### src/rtl/sram_pkg.sv
// Shared definitions for the SPI SRAM access path.
//
// bridge_state_t : state encoding of the 16-bit to 8-bit Wishbone bridge.
package sram_pkg;

  typedef enum logic [2:0] {
    ST_IDLE = 3'd0,
    ST_LO   = 3'd1,
    ST_GAP  = 3'd2,
    ST_HI   = 3'd3,
    ST_DONE = 3'd4,
    ST_FAIL = 3'd5
  } bridge_state_t;

endpackage

### src/rtl/wb_word_bridge.sv
// wb_word_bridge
//   Splits a 16-bit Wishbone word access into one or two 8-bit accesses
//   towards the SPI SRAM controller, little-endian (low byte at the even
//   byte address), and returns a single ack or err upstream.
//
// Ports
//   clk_i, rst_ni        clock, asynchronous active-low reset
//   wbs_*                upstream 16-bit slave port (word address)
//   wbm_*                downstream 8-bit master port (byte address)
//   state_o              debug view of the FSM state
//
// Handshake: upstream request = wbs_cyc_i & wbs_stb_i, sampled only in IDLE
// and only when no completion pulse is on the bus; the request fields are
// latched then and the live inputs are ignored, except wbs_cyc_i which
// aborts the transfer whenever it falls. Downstream, wbm_cyc_o/wbm_stb_o and
// the byte fields stay constant until wbm_ack_i/wbm_err_i/wbm_rty_i; stb is
// dropped for at least one cycle between the two byte accesses.
module wb_word_bridge
  import sram_pkg::*;
#(
  parameter int ADDR_WIDTH = 24
) (
  input  logic                  clk_i,
  input  logic                  rst_ni,
  input  logic                  wbs_cyc_i,
  input  logic                  wbs_stb_i,
  input  logic                  wbs_we_i,
  input  logic [ADDR_WIDTH-2:0] wbs_adr_i,
  input  logic [1:0]            wbs_sel_i,
  input  logic [15:0]           wbs_dat_i,
  output logic                  wbs_ack_o,
  output logic                  wbs_err_o,
  output logic                  wbs_rty_o,
  output logic [15:0]           wbs_dat_o,
  output logic                  wbm_cyc_o,
  output logic                  wbm_stb_o,
  output logic                  wbm_we_o,
  output logic [ADDR_WIDTH-1:0] wbm_adr_o,
  output logic [7:0]            wbm_dat_o,
  input  logic                  wbm_ack_i,
  input  logic                  wbm_err_i,
  input  logic                  wbm_rty_i,
  input  logic [7:0]            wbm_dat_i,
  output bridge_state_t         state_o
);

  bridge_state_t         state_q;
  logic [ADDR_WIDTH-2:0] adr_q;
  logic                  we_q;
  logic [1:0]            sel_q;
  logic [15:0]           dat_q;
  logic [15:0]           rdata_q;
  logic                  wbs_ack_q;
  logic                  wbs_err_q;
  logic [15:0]           wbs_dat_q;
  logic                  wbm_req_q;
  logic                  wbm_we_q;
  logic [ADDR_WIDTH-1:0] wbm_adr_q;
  logic [7:0]            wbm_dat_q;

  // A retry from the SRAM controller is handled exactly like an error.
  logic                  dn_fail;
  assign dn_fail = wbm_err_i | wbm_rty_i;

  always_ff @(posedge clk_i or negedge rst_ni) begin
    if (!rst_ni) begin
      state_q   <= ST_IDLE;
      adr_q     <= '0;
      we_q      <= 1'b0;
      sel_q     <= 2'b00;
      dat_q     <= '0;
      rdata_q   <= '0;
      wbs_ack_q <= 1'b0;
      wbs_err_q <= 1'b0;
      wbs_dat_q <= '0;
      wbm_req_q <= 1'b0;
      wbm_we_q  <= 1'b0;
      wbm_adr_q <= '0;
      wbm_dat_q <= '0;
    end else begin
      // Completion outputs are single-cycle pulses.
      wbs_ack_q <= 1'b0;
      wbs_err_q <= 1'b0;
      wbs_dat_q <= '0;

      if ((state_q != ST_IDLE) && !wbs_cyc_i) begin
        // Upstream abandoned the cycle: stop downstream, answer nothing.
        // A downstream ack in this same cycle is deliberately dropped.
        state_q   <= ST_IDLE;
        wbm_req_q <= 1'b0;
      end else begin
        case (state_q)
          ST_IDLE: begin
            // Blocking on the pulse keeps a master that still holds stb in
            // the ack cycle from starting a second transfer.
            if (wbs_cyc_i && wbs_stb_i && !wbs_ack_q && !wbs_err_q) begin
              adr_q   <= wbs_adr_i;
              we_q    <= wbs_we_i;
              sel_q   <= wbs_sel_i;
              dat_q   <= wbs_dat_i;
              rdata_q <= '0;
              if (wbs_sel_i[0]) begin
                state_q   <= ST_LO;
                wbm_req_q <= 1'b1;
                wbm_we_q  <= wbs_we_i;
                wbm_adr_q <= {wbs_adr_i, 1'b0};
                wbm_dat_q <= wbs_dat_i[7:0];
              end else if (wbs_sel_i[1]) begin
                state_q   <= ST_HI;
                wbm_req_q <= 1'b1;
                wbm_we_q  <= wbs_we_i;
                wbm_adr_q <= {wbs_adr_i, 1'b1};
                wbm_dat_q <= wbs_dat_i[15:8];
              end else begin
                state_q <= ST_DONE;
              end
            end
          end

          ST_LO: begin
            if (dn_fail) begin
              wbm_req_q <= 1'b0;
              state_q   <= ST_FAIL;
            end else if (wbm_ack_i) begin
              rdata_q[7:0] <= wbm_dat_i;
              wbm_req_q    <= 1'b0;
              state_q      <= sel_q[1] ? ST_GAP : ST_DONE;
            end
          end

          // One idle cycle so the controller sees stb low and closes the
          // first SPI frame before the second byte starts.
          ST_GAP: begin
            state_q   <= ST_HI;
            wbm_req_q <= 1'b1;
            wbm_we_q  <= we_q;
            wbm_adr_q <= {adr_q, 1'b1};
            wbm_dat_q <= dat_q[15:8];
          end

          ST_HI: begin
            if (dn_fail) begin
              wbm_req_q <= 1'b0;
              state_q   <= ST_FAIL;
            end else if (wbm_ack_i) begin
              rdata_q[15:8] <= wbm_dat_i;
              wbm_req_q     <= 1'b0;
              state_q       <= ST_DONE;
            end
          end

          ST_DONE: begin
            wbs_ack_q <= 1'b1;
            // Unselected bytes and all write responses read back as zero.
            wbs_dat_q <= we_q ? 16'h0000 :
                         {(sel_q[1] ? rdata_q[15:8] : 8'h00),
                          (sel_q[0] ? rdata_q[7:0]  : 8'h00)};
            state_q   <= ST_IDLE;
          end

          ST_FAIL: begin
            wbs_err_q <= 1'b1;
            state_q   <= ST_IDLE;
          end

          default: begin
            wbm_req_q <= 1'b0;
            state_q   <= ST_IDLE;
          end
        endcase
      end
    end
  end

  assign wbs_ack_o = wbs_ack_q;
  assign wbs_err_o = wbs_err_q;
  assign wbs_rty_o = 1'b0;
  assign wbs_dat_o = wbs_dat_q;
  assign wbm_cyc_o = wbm_req_q;
  assign wbm_stb_o = wbm_req_q;
  assign wbm_we_o  = wbm_we_q;
  assign wbm_adr_o = wbm_adr_q;
  assign wbm_dat_o = wbm_dat_q;
  assign state_o   = state_q;

endmodule

### config.mk
export PLATFORM = asap7
export DESIGN_NAME = wb_word_bridge
export DESIGN_NICKNAME = d
export VERILOG_FILES = /design/src/rtl/sram_pkg.sv /design/src/rtl/wb_word_bridge.sv
export SDC_FILE = /design/constraint.sdc
export NUM_CORES = 1
export LEC_CHECK = 0
export ABC_AREA = 1
export BUFFER_PORTS_ARGS = -buffer_cell BUFx4_ASAP7_75t_R
export CORE_UTILIZATION = 55
export CORNER = TC
export DETAILED_ROUTE_END_ITERATION = 10
export GPL_ROUTABILITY_DRIVEN = 0
export PLACE_DENSITY = 0.8
export SLEW_MARGIN = 20
export SYNTH_ARGS = -nofsm -noshare
export SYNTH_HDL_FRONTEND = slang
export SYNTH_SLANG_ARGS = --single-unit
### constraint.sdc
# times in ps, capacitances in fF
create_clock -name clk_i -period 345 [get_ports clk_i]
set_clock_uncertainty 5 [all_clocks]
set_input_delay 69 -clock clk_i [delete_from_list [all_inputs] [get_ports clk_i]]
set_output_delay 69 -clock clk_i [all_outputs]
set_load 5 [all_outputs]
==> summary.md, run 1 <==
| Metric | Value |
|---|---|
| RSZ-0062 raised after global routing | `false` |
| Most frequent cells in the layout | `BUFx4 (121), DFFASRHQNx1 (105), TIEHIx1 (105)` |
| Clk root buf | `BUFx4` |
| Hpwl dp | `1160 µm` |
| PostCTS Resize Cnt | `0` |
| Synth area leaders | `DFFASRHQNx1 (48%), OAI21x1 (12%), NAND2x1 (6.9%)` |
| Area Growth Syn to Fin | `22.4%` |
| Switching Share | `46.4%` |
| Leak | `0.0691 µW` |
| Port Buf Inserts | `112` |
| Syn avg cell area | `0.142 µm²` |
| Min Tclk post-route | `336 ps` |
| Clock network fraction of design power | `10.9%` |
| Vias/cell | `6.34` |
| Die height | `14.3 µm` |
| Final Hold Viols | `0` |
| Final setup fails | `0` |
| Fmax | `2980 MHz` |
| Number of hold buffers added after CTS | `0` |
| GRT Residual Overflow | `0` |
| Synth top area share | `48.0%` |
| Antenna diodes | `0` |
| Register area share after synthesis | `a little under half` |
| Worst Path Required | `388 ps` |
| Worst EP arrival | `379 ps` |
| Internal | `926 µW` |
| CTS tree | `done` |
| Crit end category | `register` |
| Post-synthesis register bit count | `105` |
| Global-route usage over all layers | `9.43%` |
| 1st-pass router iterations | `4` |
| Worst setup path class | `register to register` |
| Clk buf depth | `2` |
| Number of setup buffers added after CTS | `0` |
| Die X | `14.3 µm` |
| Post-Syn Area | `82.9 µm²` |
| Commonest non-fill, non-tap cell in the layout | `BUFx4` |
| Core area | `148 µm²` |
| Area leader, netlist | `DFFASRHQNx1` |
| Status | `finished clean` |
| Nets | `844` |
| Ys Warns | `1` |
| IO Pins | `between 100 and 150` |
| Period utilization | `about 100%` |
| Max VDD drop | `5090 µV` |
| Iteration-0 DRC Markers | `100` |
| Initial Util | `55.9%` |
| Flop pwr share | `about a third` |
| CTS sink count | `105` |
| Pre-CTS setup slack | `approximately 19 ps` |
| Total Neg Setup Slack | `0 ps` |
| Full die area | `204 µm²` |
| Post-route ant nets | `0` |
| DRC violations left | `0` |
| FP Rows | `45` |
| Via count | `5589` |
| Crit path max fanout | `66` |
| Share of cells above drive strength 1 | `26.4%` |
| Clock latency on the worst-skew pair | `67 ps` |
| Slew Limit Fails | `0` |
| PnR worst setup slack | `between 9 and 10 ps` |
| Worst R2R Setup Slack | `9 ps` |
| H-tree lvl count | `3` |
| Hold WC Path Type | `input port to async pin` |
| First-pass GRT wire length | `2530 µm` |
| WL final | `around 1500 µm` |
| Max cap viols | `0` |
| Post-Synthesis Cells | `between 500 and 600` |
| Pin count of the biggest net entering global routing | `67` |
| Logic pwr share | `57.0%` |
| Startpoint Class | `register` |
| Post-DR wirelength/cell | `1.74 µm` |
| Transition time of the tightest slew-check pin | `120 ps` |
| Vias in the first global route | `5405` |
| Total CTS buffers | `9` |
| Synth cell types | `23` |
| Reg clk slew, reported paths | `roughly 28 ps` |
| Relative slew margins | `62.5%` |
| Power per Cell Area | `17000 mW/mm²` |
| Psw | `801 µW` |
Yosys cell counts:
cell type,number
NAND2x2,5
BUFx2,29
NAND3x1,19
NOR3x1,1
NOR2x1,35
TIEHIx1,1
OR2x2,1
AO21x1,38
OA21x2,41
INVx2,5
TIELOx1,1
OAI21x1,87
AND3x1,35
AOI221x1,1
NOR2x2,4
NAND2x1,65
AND2x2,13
INVx1,85
OR3x1,1
BUFx3,6
AOI21x1,4
BUFx6f,3
DFFASRHQNx1,105
critical path, cell delays in order (launching register included):
cell         delay [ps]
DFFASRHQNx1          89
NAND2x2              41
NOR2x2               37
NAND2x2              30
BUFx6f               55
OA21x2               40
final cells by class:
cell class | count | area (µm²)
fill | 799 | 46.7
multi-input combinational | 350 | 36.0
sequential | 105 | 39.8
inverter | 90 | 4.01
tie | 106 | 4.64
tap | 90 | 2.62
clock buffer | 13 | 1.44
clock inverter | 2 | 0.146
timing repair buffer | 125 | 12.9
routing by layer:
| layer | GRT usage, % | wire (µm) | vias up |
|---|---|---|---|
| M4 | 2.45 | 131 | 82 |
| M3 | 19.1 | 775 | 330 |
| M6 | 0 | 0 | 0 |
| M7 | 0 | 0 | - |
| M5 | 3.69 | 71 | 0 |
| M1 | - | - | 2154 |
| M2 | 21.0 | 558 | 3023 |
registers in the layout, summed over array words and instances, names as in the netlist:
register,count
wbm_adr_o,24
adr_q,23
rdata_q,16
wbs_dat_o,16
dat_q,8
wbm_dat_o,8
state_o,3
sel_q,2
wbm_cyc_o,1
wbm_we_o,1
wbs_ack_o,1
wbs_err_o,1
we_q,1
cell families (layout without fill, tap and decap cells):
group / count (synthesis) / count (layout) / synth area share, %
buf+inv: 128 / 230 / 8.54
compound gates: 171 / 171 / 22.1
flops: 105 / 105 / 48.0
simple gates: 179 / 179 / 21.3
other cells: 2 / 106 / 0.105
worst paths after layout:
path                                     from            to  cells past startpoint
worst min register to register   wbm_adr_o[0]  wbm_adr_o[0]                      1
min in group clk_i              wbs_dat_i[12]     dat_q[12]                      2
worst max register to register     state_o[0]      adr_q[2]                      5
worst min-delay path                   rst_ni  wbm_adr_o[4]                      1
max in group asynchronous              rst_ni     wbm_cyc_o                      2
worst max-delay path               state_o[0]      adr_q[2]                      5
power by group through the flow:
stage	Combinational [µW]	Clock, µW	Sequential (µW)
after floorplan	813	0	555
after CTS	988	192	554
after global placement	970	0	562
final	984	189	554
after global routing	1030	202	561
after detailed placement	987	0	565
through the flow:
step	instance area, µm²	hold WS [ps]	util, %	cells	power (µW)
2_1_floorplan	87.5	42.8	-	689	1370
3_5_place_dp	100	55.2	67.4	866	1550
3_3_place_gp	100	53.5	67.4	866	1530
5_1_grt	102	8.68	68.5	881	1790
4_1_cts	102	12.8	68.5	881	1730
6_report	102	11.5	68.5	881	1730
No activity file was read; power rests on OpenSTA's default activity.
==> run 2, diff against run 1 <==
--- a/config.mk
+++ b/config.mk
@@ -5,7 +5,6 @@
 export SDC_FILE = /design/constraint.sdc
 export NUM_CORES = 1
 export LEC_CHECK = 0
-export ABC_AREA = 1
 export BUFFER_PORTS_ARGS = -buffer_cell BUFx4_ASAP7_75t_R
 export CORE_UTILIZATION = 55
 export CORNER = TC
==> run 2 against run 1 <==
Count of clock-buffer cells in the layout decreased by 3; global-route usage increased by 0.46 points; final area decreased by 6.9%; via count decreased by 3.9%; critical path depth decreased by 2; clock power increased by 4%.
==> summary.md, run 2 <==
| Metric | Value |
|---|---|
| Power per Cell Area | `16000 mW/mm²` |
| Post-DR wirelength/cell | `1.86 µm` |
| Pre-CTS setup slack | `36.6 ps` |
| Port Buf Inserts | `approximately 110` |
| Ys Warns | `1` |
| PostCTS Resize Cnt | `0` |
| Leak | `between 0.06 and 0.07 µW` |
| Max VDD drop | `5330 µV` |
| PnR worst setup slack | `just under 30 ps` |
| Slew Limit Fails | `0` |
| Via count | `5370` |
| Synth cell types | `33` |
| Crit path max fanout | `14` |
| WL final | `about 1500 µm` |
| Number of hold buffers added after CTS | `0` |
| Worst setup path class | `register to primary output` |
| Vias/cell | `6.72` |
| Total CTS buffers | `9` |
| Final Hold Viols | `0` |
| GRT Residual Overflow | `0` |
| First-pass GRT wire length | `roughly 2400 µm` |
| Core area | `136 µm²` |
| Min Tclk post-route | `around 320 ps` |
| Area Growth Syn to Fin | `23.6%` |
| Register area share after synthesis | `52.0%` |
| Cell Chain, Critical Path | `INVx2 > BUFx3 > BUFx4` |
| Status | `finished clean` |
| Die height | `~14 µm` |
| CTS tree | `done` |
| Clk root buf | `BUFx4` |
| Vias in the first global route | `between 5000 and 6000` |
| Most frequent cells in the layout | `BUFx4 (121), DFFASRHQNx1 (105), TIEHIx1 (105)` |
| Post-Synthesis Cells | `roughly 500` |
| Synth area leaders | `DFFASRHQNx1 (52%), AO21x1 (6.1%), OAI21x1 (5.2%)` |
| Post-synth ARST share | `100%` |
| Relative slew margins | `52.1%` |
| Initial Util | `56.2%` |
| Worst EP arrival | `roughly 240 ps` |
| Syn avg cell area | `0.152 µm²` |
| Max cap viols | `0` |
| Period utilization | `91.6%` |
| Synth Flop Type | `DFFASRHQNx1` |
| CTS sink count | `105` |
| Global-route usage over all layers | `9.89%` |
| Crit end category | `primary output` |
| 1st-pass router iterations | `4` |
| Most numerous cell in the Yosys netlist | `DFFASRHQNx1` |
| IO Pins | `between 100 and 150` |
| Post-synthesis register bit count | `105` |
| Max reg flops | `24` |
| Synth top cells by count | `DFFASRHQNx1 (105), INVx1 (72), AO21x1 (53)` |
| Antenna diodes | `0` |
| Hold WC Path Type | `input port to async pin` |
| Clk buf depth | `2` |
| Pin count of the biggest net entering global routing | `52` |
| Reg clk slew, reported paths | `31 ps` |
| Post-Syn Area | `around 76 µm²` |
| Crit path largest cell delay | `79 ps` |
| FP Rows | `43` |
| Iteration-0 DRC Markers | `210` |
| Hpwl dp | `1090 µm` |
| Full die area | `about 190 µm²` |
| Total Neg Setup Slack | `0 ps` |
| Commonest non-fill, non-tap cell in the layout | `BUFx4` |
| Post-route ant nets | `0` |
| Share of cells above drive strength 1 | `28.1%` |
| Die X | `13.8 µm` |
| Transition time of the tightest slew-check pin | `153 ps` |
| Startpoint Class | `register` |
| Synth top area share | `52.0%` |
| Clock latency on the worst-skew pair | `between 60 and 70 ps` |
| Final setup fails | `0` |
| DRC violations left | `0` |
| Fmax | `between 3000 and 4000 MHz` |
| Area leader, netlist | `DFFASRHQNx1` |
| Slowest-stage cell, CP | `DFFASRHQNx1` |
| RSZ-0062 raised after global routing | `false` |
| Nets | `765` |
| Worst Path Required | `271 ps` |
| H-tree lvl count | `3` |
| Number of setup buffers added after CTS | `0` |
## run 2: cell types whose count changed in the layout (fill, tap and decap cells not counted), moves of 24 or more
cell	change
OR3x1	+33
OAI21x1	-53
OA21x2	-40
NAND2x1	-61
OA211x2	+33
AOI21x1	+24
## run 2: where the power goes
part	switching [µW]	total, µW	internal [µW]
Combinational	416	721	305
Sequential	95.3	596	501
Clock	128	196	68.3
## run 2: worst paths after layout
check / start / endpoint / slack, ps / depth (start not counted)
min in group clk_i: wbs_dat_i[10] / dat_q[10] / 21 / 2
worst max register to register: state_o[0] / wbm_adr_o[0] / 49 / 5
worst min register to register: wbm_adr_o[16] / wbm_adr_o[16] / 51 / 1
max in group asynchronous: rst_ni / adr_q[13] / 211 / 2
worst max-delay path: state_o[1] / state_o[1] / 29 / 3
worst min-delay path: rst_ni / adr_q[6] / 8 / 1
## run 2: cell type report
class                      count  area (µm²)
clock buffer                  10        1.09
sequential                   105        39.8
tap                           86        2.51
fill                         720        41.5
tie                          106        4.64
clock inverter                 6       0.627
multi-input combinational    284        29.5
inverter                      75        3.35
timing repair buffer         127        13.0
## run 2: kinds of logic after synthesis
kind of cell | share of synthesized area (%)
other cells | 0.114
simple gates | 13.8
compound gates | 24.7
buf+inv | 9.32
flops | 52.0
## run 2: through the flow
stage                     total power [µW]  area (µm²)  hold slack (ps)  utilization, %  cells
final                                 1510        94.5             8.47            69.5    799
after detailed placement              1330        92.8             53.3            68.2    783
after global routing                  1570        94.5             9.57            69.5    799
after CTS                             1520        94.5             13.4            69.5    799
after floorplan                       1170        81.0             42.8               -    607
after global placement                1320        92.8             53.0            68.2    783
## run 2: per-layer routing
metal	share of wire, %	vias up	track usage [%]	routed length, µm
M6	0	0	0	0
M5	3.9	0	3.50	58
M1	-	2009	-	-
M2	36	2941	22.5	533
M3	51	346	19.8	754
M4	9.7	74	2.90	144
M7	0	-	0	0
## run 2: worst max-delay path: cells and delay by family, from the launching register on
family	cells	cell delay, ps
buffers and inverters	3	90
flip-flops	1	79
==> run 3, diff against run 2 <==
==> constraint.sdc (replaced) <==
# times in ps, capacitances in fF
create_clock -name clk_i -period 345 [get_ports clk_i]
set_clock_uncertainty 5 [all_clocks]
set_input_delay 34.5 -clock clk_i [delete_from_list [all_inputs] [get_ports clk_i]]
set_output_delay 34.5 -clock clk_i [all_outputs]
set_load 5 [all_outputs]
==> run 3 against run 2 <==
Critical path depth grew 2; sequential share of layout area fell by 1.7 points; power rose by 1.7%; combinational power rose by 2%; critical endpoint is now wbm_adr_o[0]; highest routed layer unchanged.
==> summary.md, run 3 (synthesized netlist as in run 2, its figures left out) <==
| Metric | Value |
|---|---|
| Status | `finished clean` |
| Cell Chain, Critical Path | `AND3x4 > AND3x4 > BUFx3 > OA211x2 > AOI21x1` |
| Worst setup path class | `register to register` |
| Die X | `around 14 µm` |
| Worst Path Required | `around 390 ps` |
| Global route hottest layer | `M2` |
| Timing startpoint of the critical path | `state_o[0]` |
| Min-Delay Path Depth | `3` |
| M2 Track Usage GR | `between 20 and 25%` |
| Number of setup buffers added after CTS | `0` |
| Worst path bufs/invs | `1` |
| First-pass GRT wire length | `2520 µm` |
| Core area | `about 140 µm²` |
| Initial Util | `56.2%` |
| DRC violations left | `0` |
| Area Growth Syn to Fin | `28.8%` |
| Worst EP arrival | `about 340 ps` |
| Hold WC Path Type | `input port to register` |
| Fill cells | `~710` |
| Worst Hold Margin | `4.64 ps` |
| Clock latency on the worst-skew pair | `66 ps` |
| Total CTS buffers | `9` |
| Dpl cell area | `about 90 µm²` |
| PnR worst setup slack | `50.9 ps` |
| Nets | `811` |
| Crit end category | `register` |
| RSZ-0062 raised after global routing | `false` |
| M4 Resource Use GR | `2.80%` |
| CP delay by family, top | `flip-flops` |
| Hold wc startpoint | `wbs_sel_i[1]` |
| Max VDD drop | `5400 µV` |
| Register Area | `about 40 µm²` |
| Antenna diodes | `0` |
| Transition time of the tightest slew-check pin | `between 100 and 150 ps` |
| Final setup fails | `0` |
| Crit path largest cell delay | `86 ps` |
| Final Hold Viols | `0` |
| Area of the multi-input gates | `roughly 30 µm²` |
| Final Cell Area | `98.5 µm²` |
| Reg2reg start | `state_o[0]` |
| Reg clk slew, reported paths | `between 30 and 40 ps` |
| WL final | `1530 µm` |
| Pin count of the biggest net entering global routing | `106` |
| Hold EP | `sel_q[1]` |
| Max cap viols | `0` |
| 1st-pass router iterations | `4` |
| H-tree lvl count | `3` |
| Global Route M3 Usage | `20.4%` |
| Reg2Reg Depth | `5` |
| Clk buf depth | `2` |
| Worst R2R Setup Slack | `around 51 ps` |
| Total Neg Setup Slack | `0 ps` |
| Global-route usage over all layers | `10.1%` |
| Commonest non-fill, non-tap cell in the layout | `BUFx4` |
| Max reg flops | `24` |
| Pre-CTS setup slack | `51.0 ps` |
| Leak | `0.0705 µW` |
| CTS tree | `done` |
| Full die area | `190 µm²` |
| Startpoint Class | `register` |
| Iteration-0 DRC Markers | `between 80 and 90` |
| Fmax | `3400 MHz` |
| GRT Residual Overflow | `0` |
| Post-DR wirelength/cell | `1.81 µm` |
| Power per Cell Area | `15600 mW/mm²` |
| CTS sink count | `between 100 and 150` |
| IO Pins | `114` |
| Via count | `5674` |
| Clk root buf | `BUFx4` |
| Slowest-stage cell, CP | `DFFASRHQNx1` |
| Crit path max fanout | `33` |
| Most frequent cells in the layout | `BUFx4 (121), DFFASRHQNx1 (105), TIEHIx1 (105)` |
| RR Endpoint | `wbm_adr_o[0]` |
| Relative slew margins | `60.3%` |
| Period utilization | `85.3%` |
| Most common cell on crit path | `AND3x4` |
| Hpwl dp | `approximately 1100 µm` |
| Vias/cell | `around 6.7` |
| Post-route ant nets | `0` |
| Slew Limit Fails | `0` |
| Port Buf Inserts | `112` |
| Min Tclk post-route | `294 ps` |
| Vias in the first global route | `5340` |
| FP Rows | `43` |
| Share of cells above drive strength 1 | `32.4%` |
| Die height | `13.8 µm` |
run 3: worst register-to-register path, stage delays in order (launching register included):
cell,delay [ps]
DFFASRHQNx1,86
AND3x4,43
AND3x4,30
BUFx3,42
OA211x2,58
AOI21x1,15
run 3: worst max path at each step:
stage | end | slack, ps | cells past startpoint
after detailed placement | wbm_adr_o[0] | 51 | 5
final | wbm_adr_o[0] | 51 | 5
after floorplan | wbm_adr_o[21] | 93 | 5
after global routing | wbm_adr_o[0] | 45 | 5
after global placement | wbm_adr_o[0] | 52 | 5
after CTS | wbm_adr_o[0] | 54 | 5
run 3: stage by stage:
stage,utilization (%),std cells,total power [µW]
floorplan,-,607,1170
global placement,68.0,782,1320
detailed placement,68.0,782,1330
CTS,71.6,839,1540
global route,72.4,845,1590
finish,72.4,845,1540
run 3: repair_timing:
item	4_1_cts	5_1_grt
resized for setup	0	0
hold buffers	41	4
endpoints found under the hold margin	41	24
run 3: layout make-up:
| class | count | share of cell area, % |
|---|---|---|
| clock buffers | 13 | 1.67 |
| tie cells | 106 | 4.71 |
| repair buffers | 173 | 17.1 |
| flip-flops and latches | 105 | 40.4 |
| well taps | 86 | 2.55 |
| multi-input cells | 284 | 29.9 |
| clock inverters | 3 | 0.252 |
| inverters | 75 | 3.41 |
run 3: routing by layer:
layer	up-vias	wire, µm
M3	423	775
M4	79	168
M2	3071	514
M7	-	0
M6	0	0
M1	2101	-
M5	0	73
run 3: power by group:
| part | internal (µW) | switching (µW) | total (µW) |
|---|---|---|---|
| sequential | 501 | 94.3 | 595 |
| clock | 92.3 | 117 | 210 |
| combinational | 314 | 421 | 735 |
| total | 907 | 633 | 1540 |
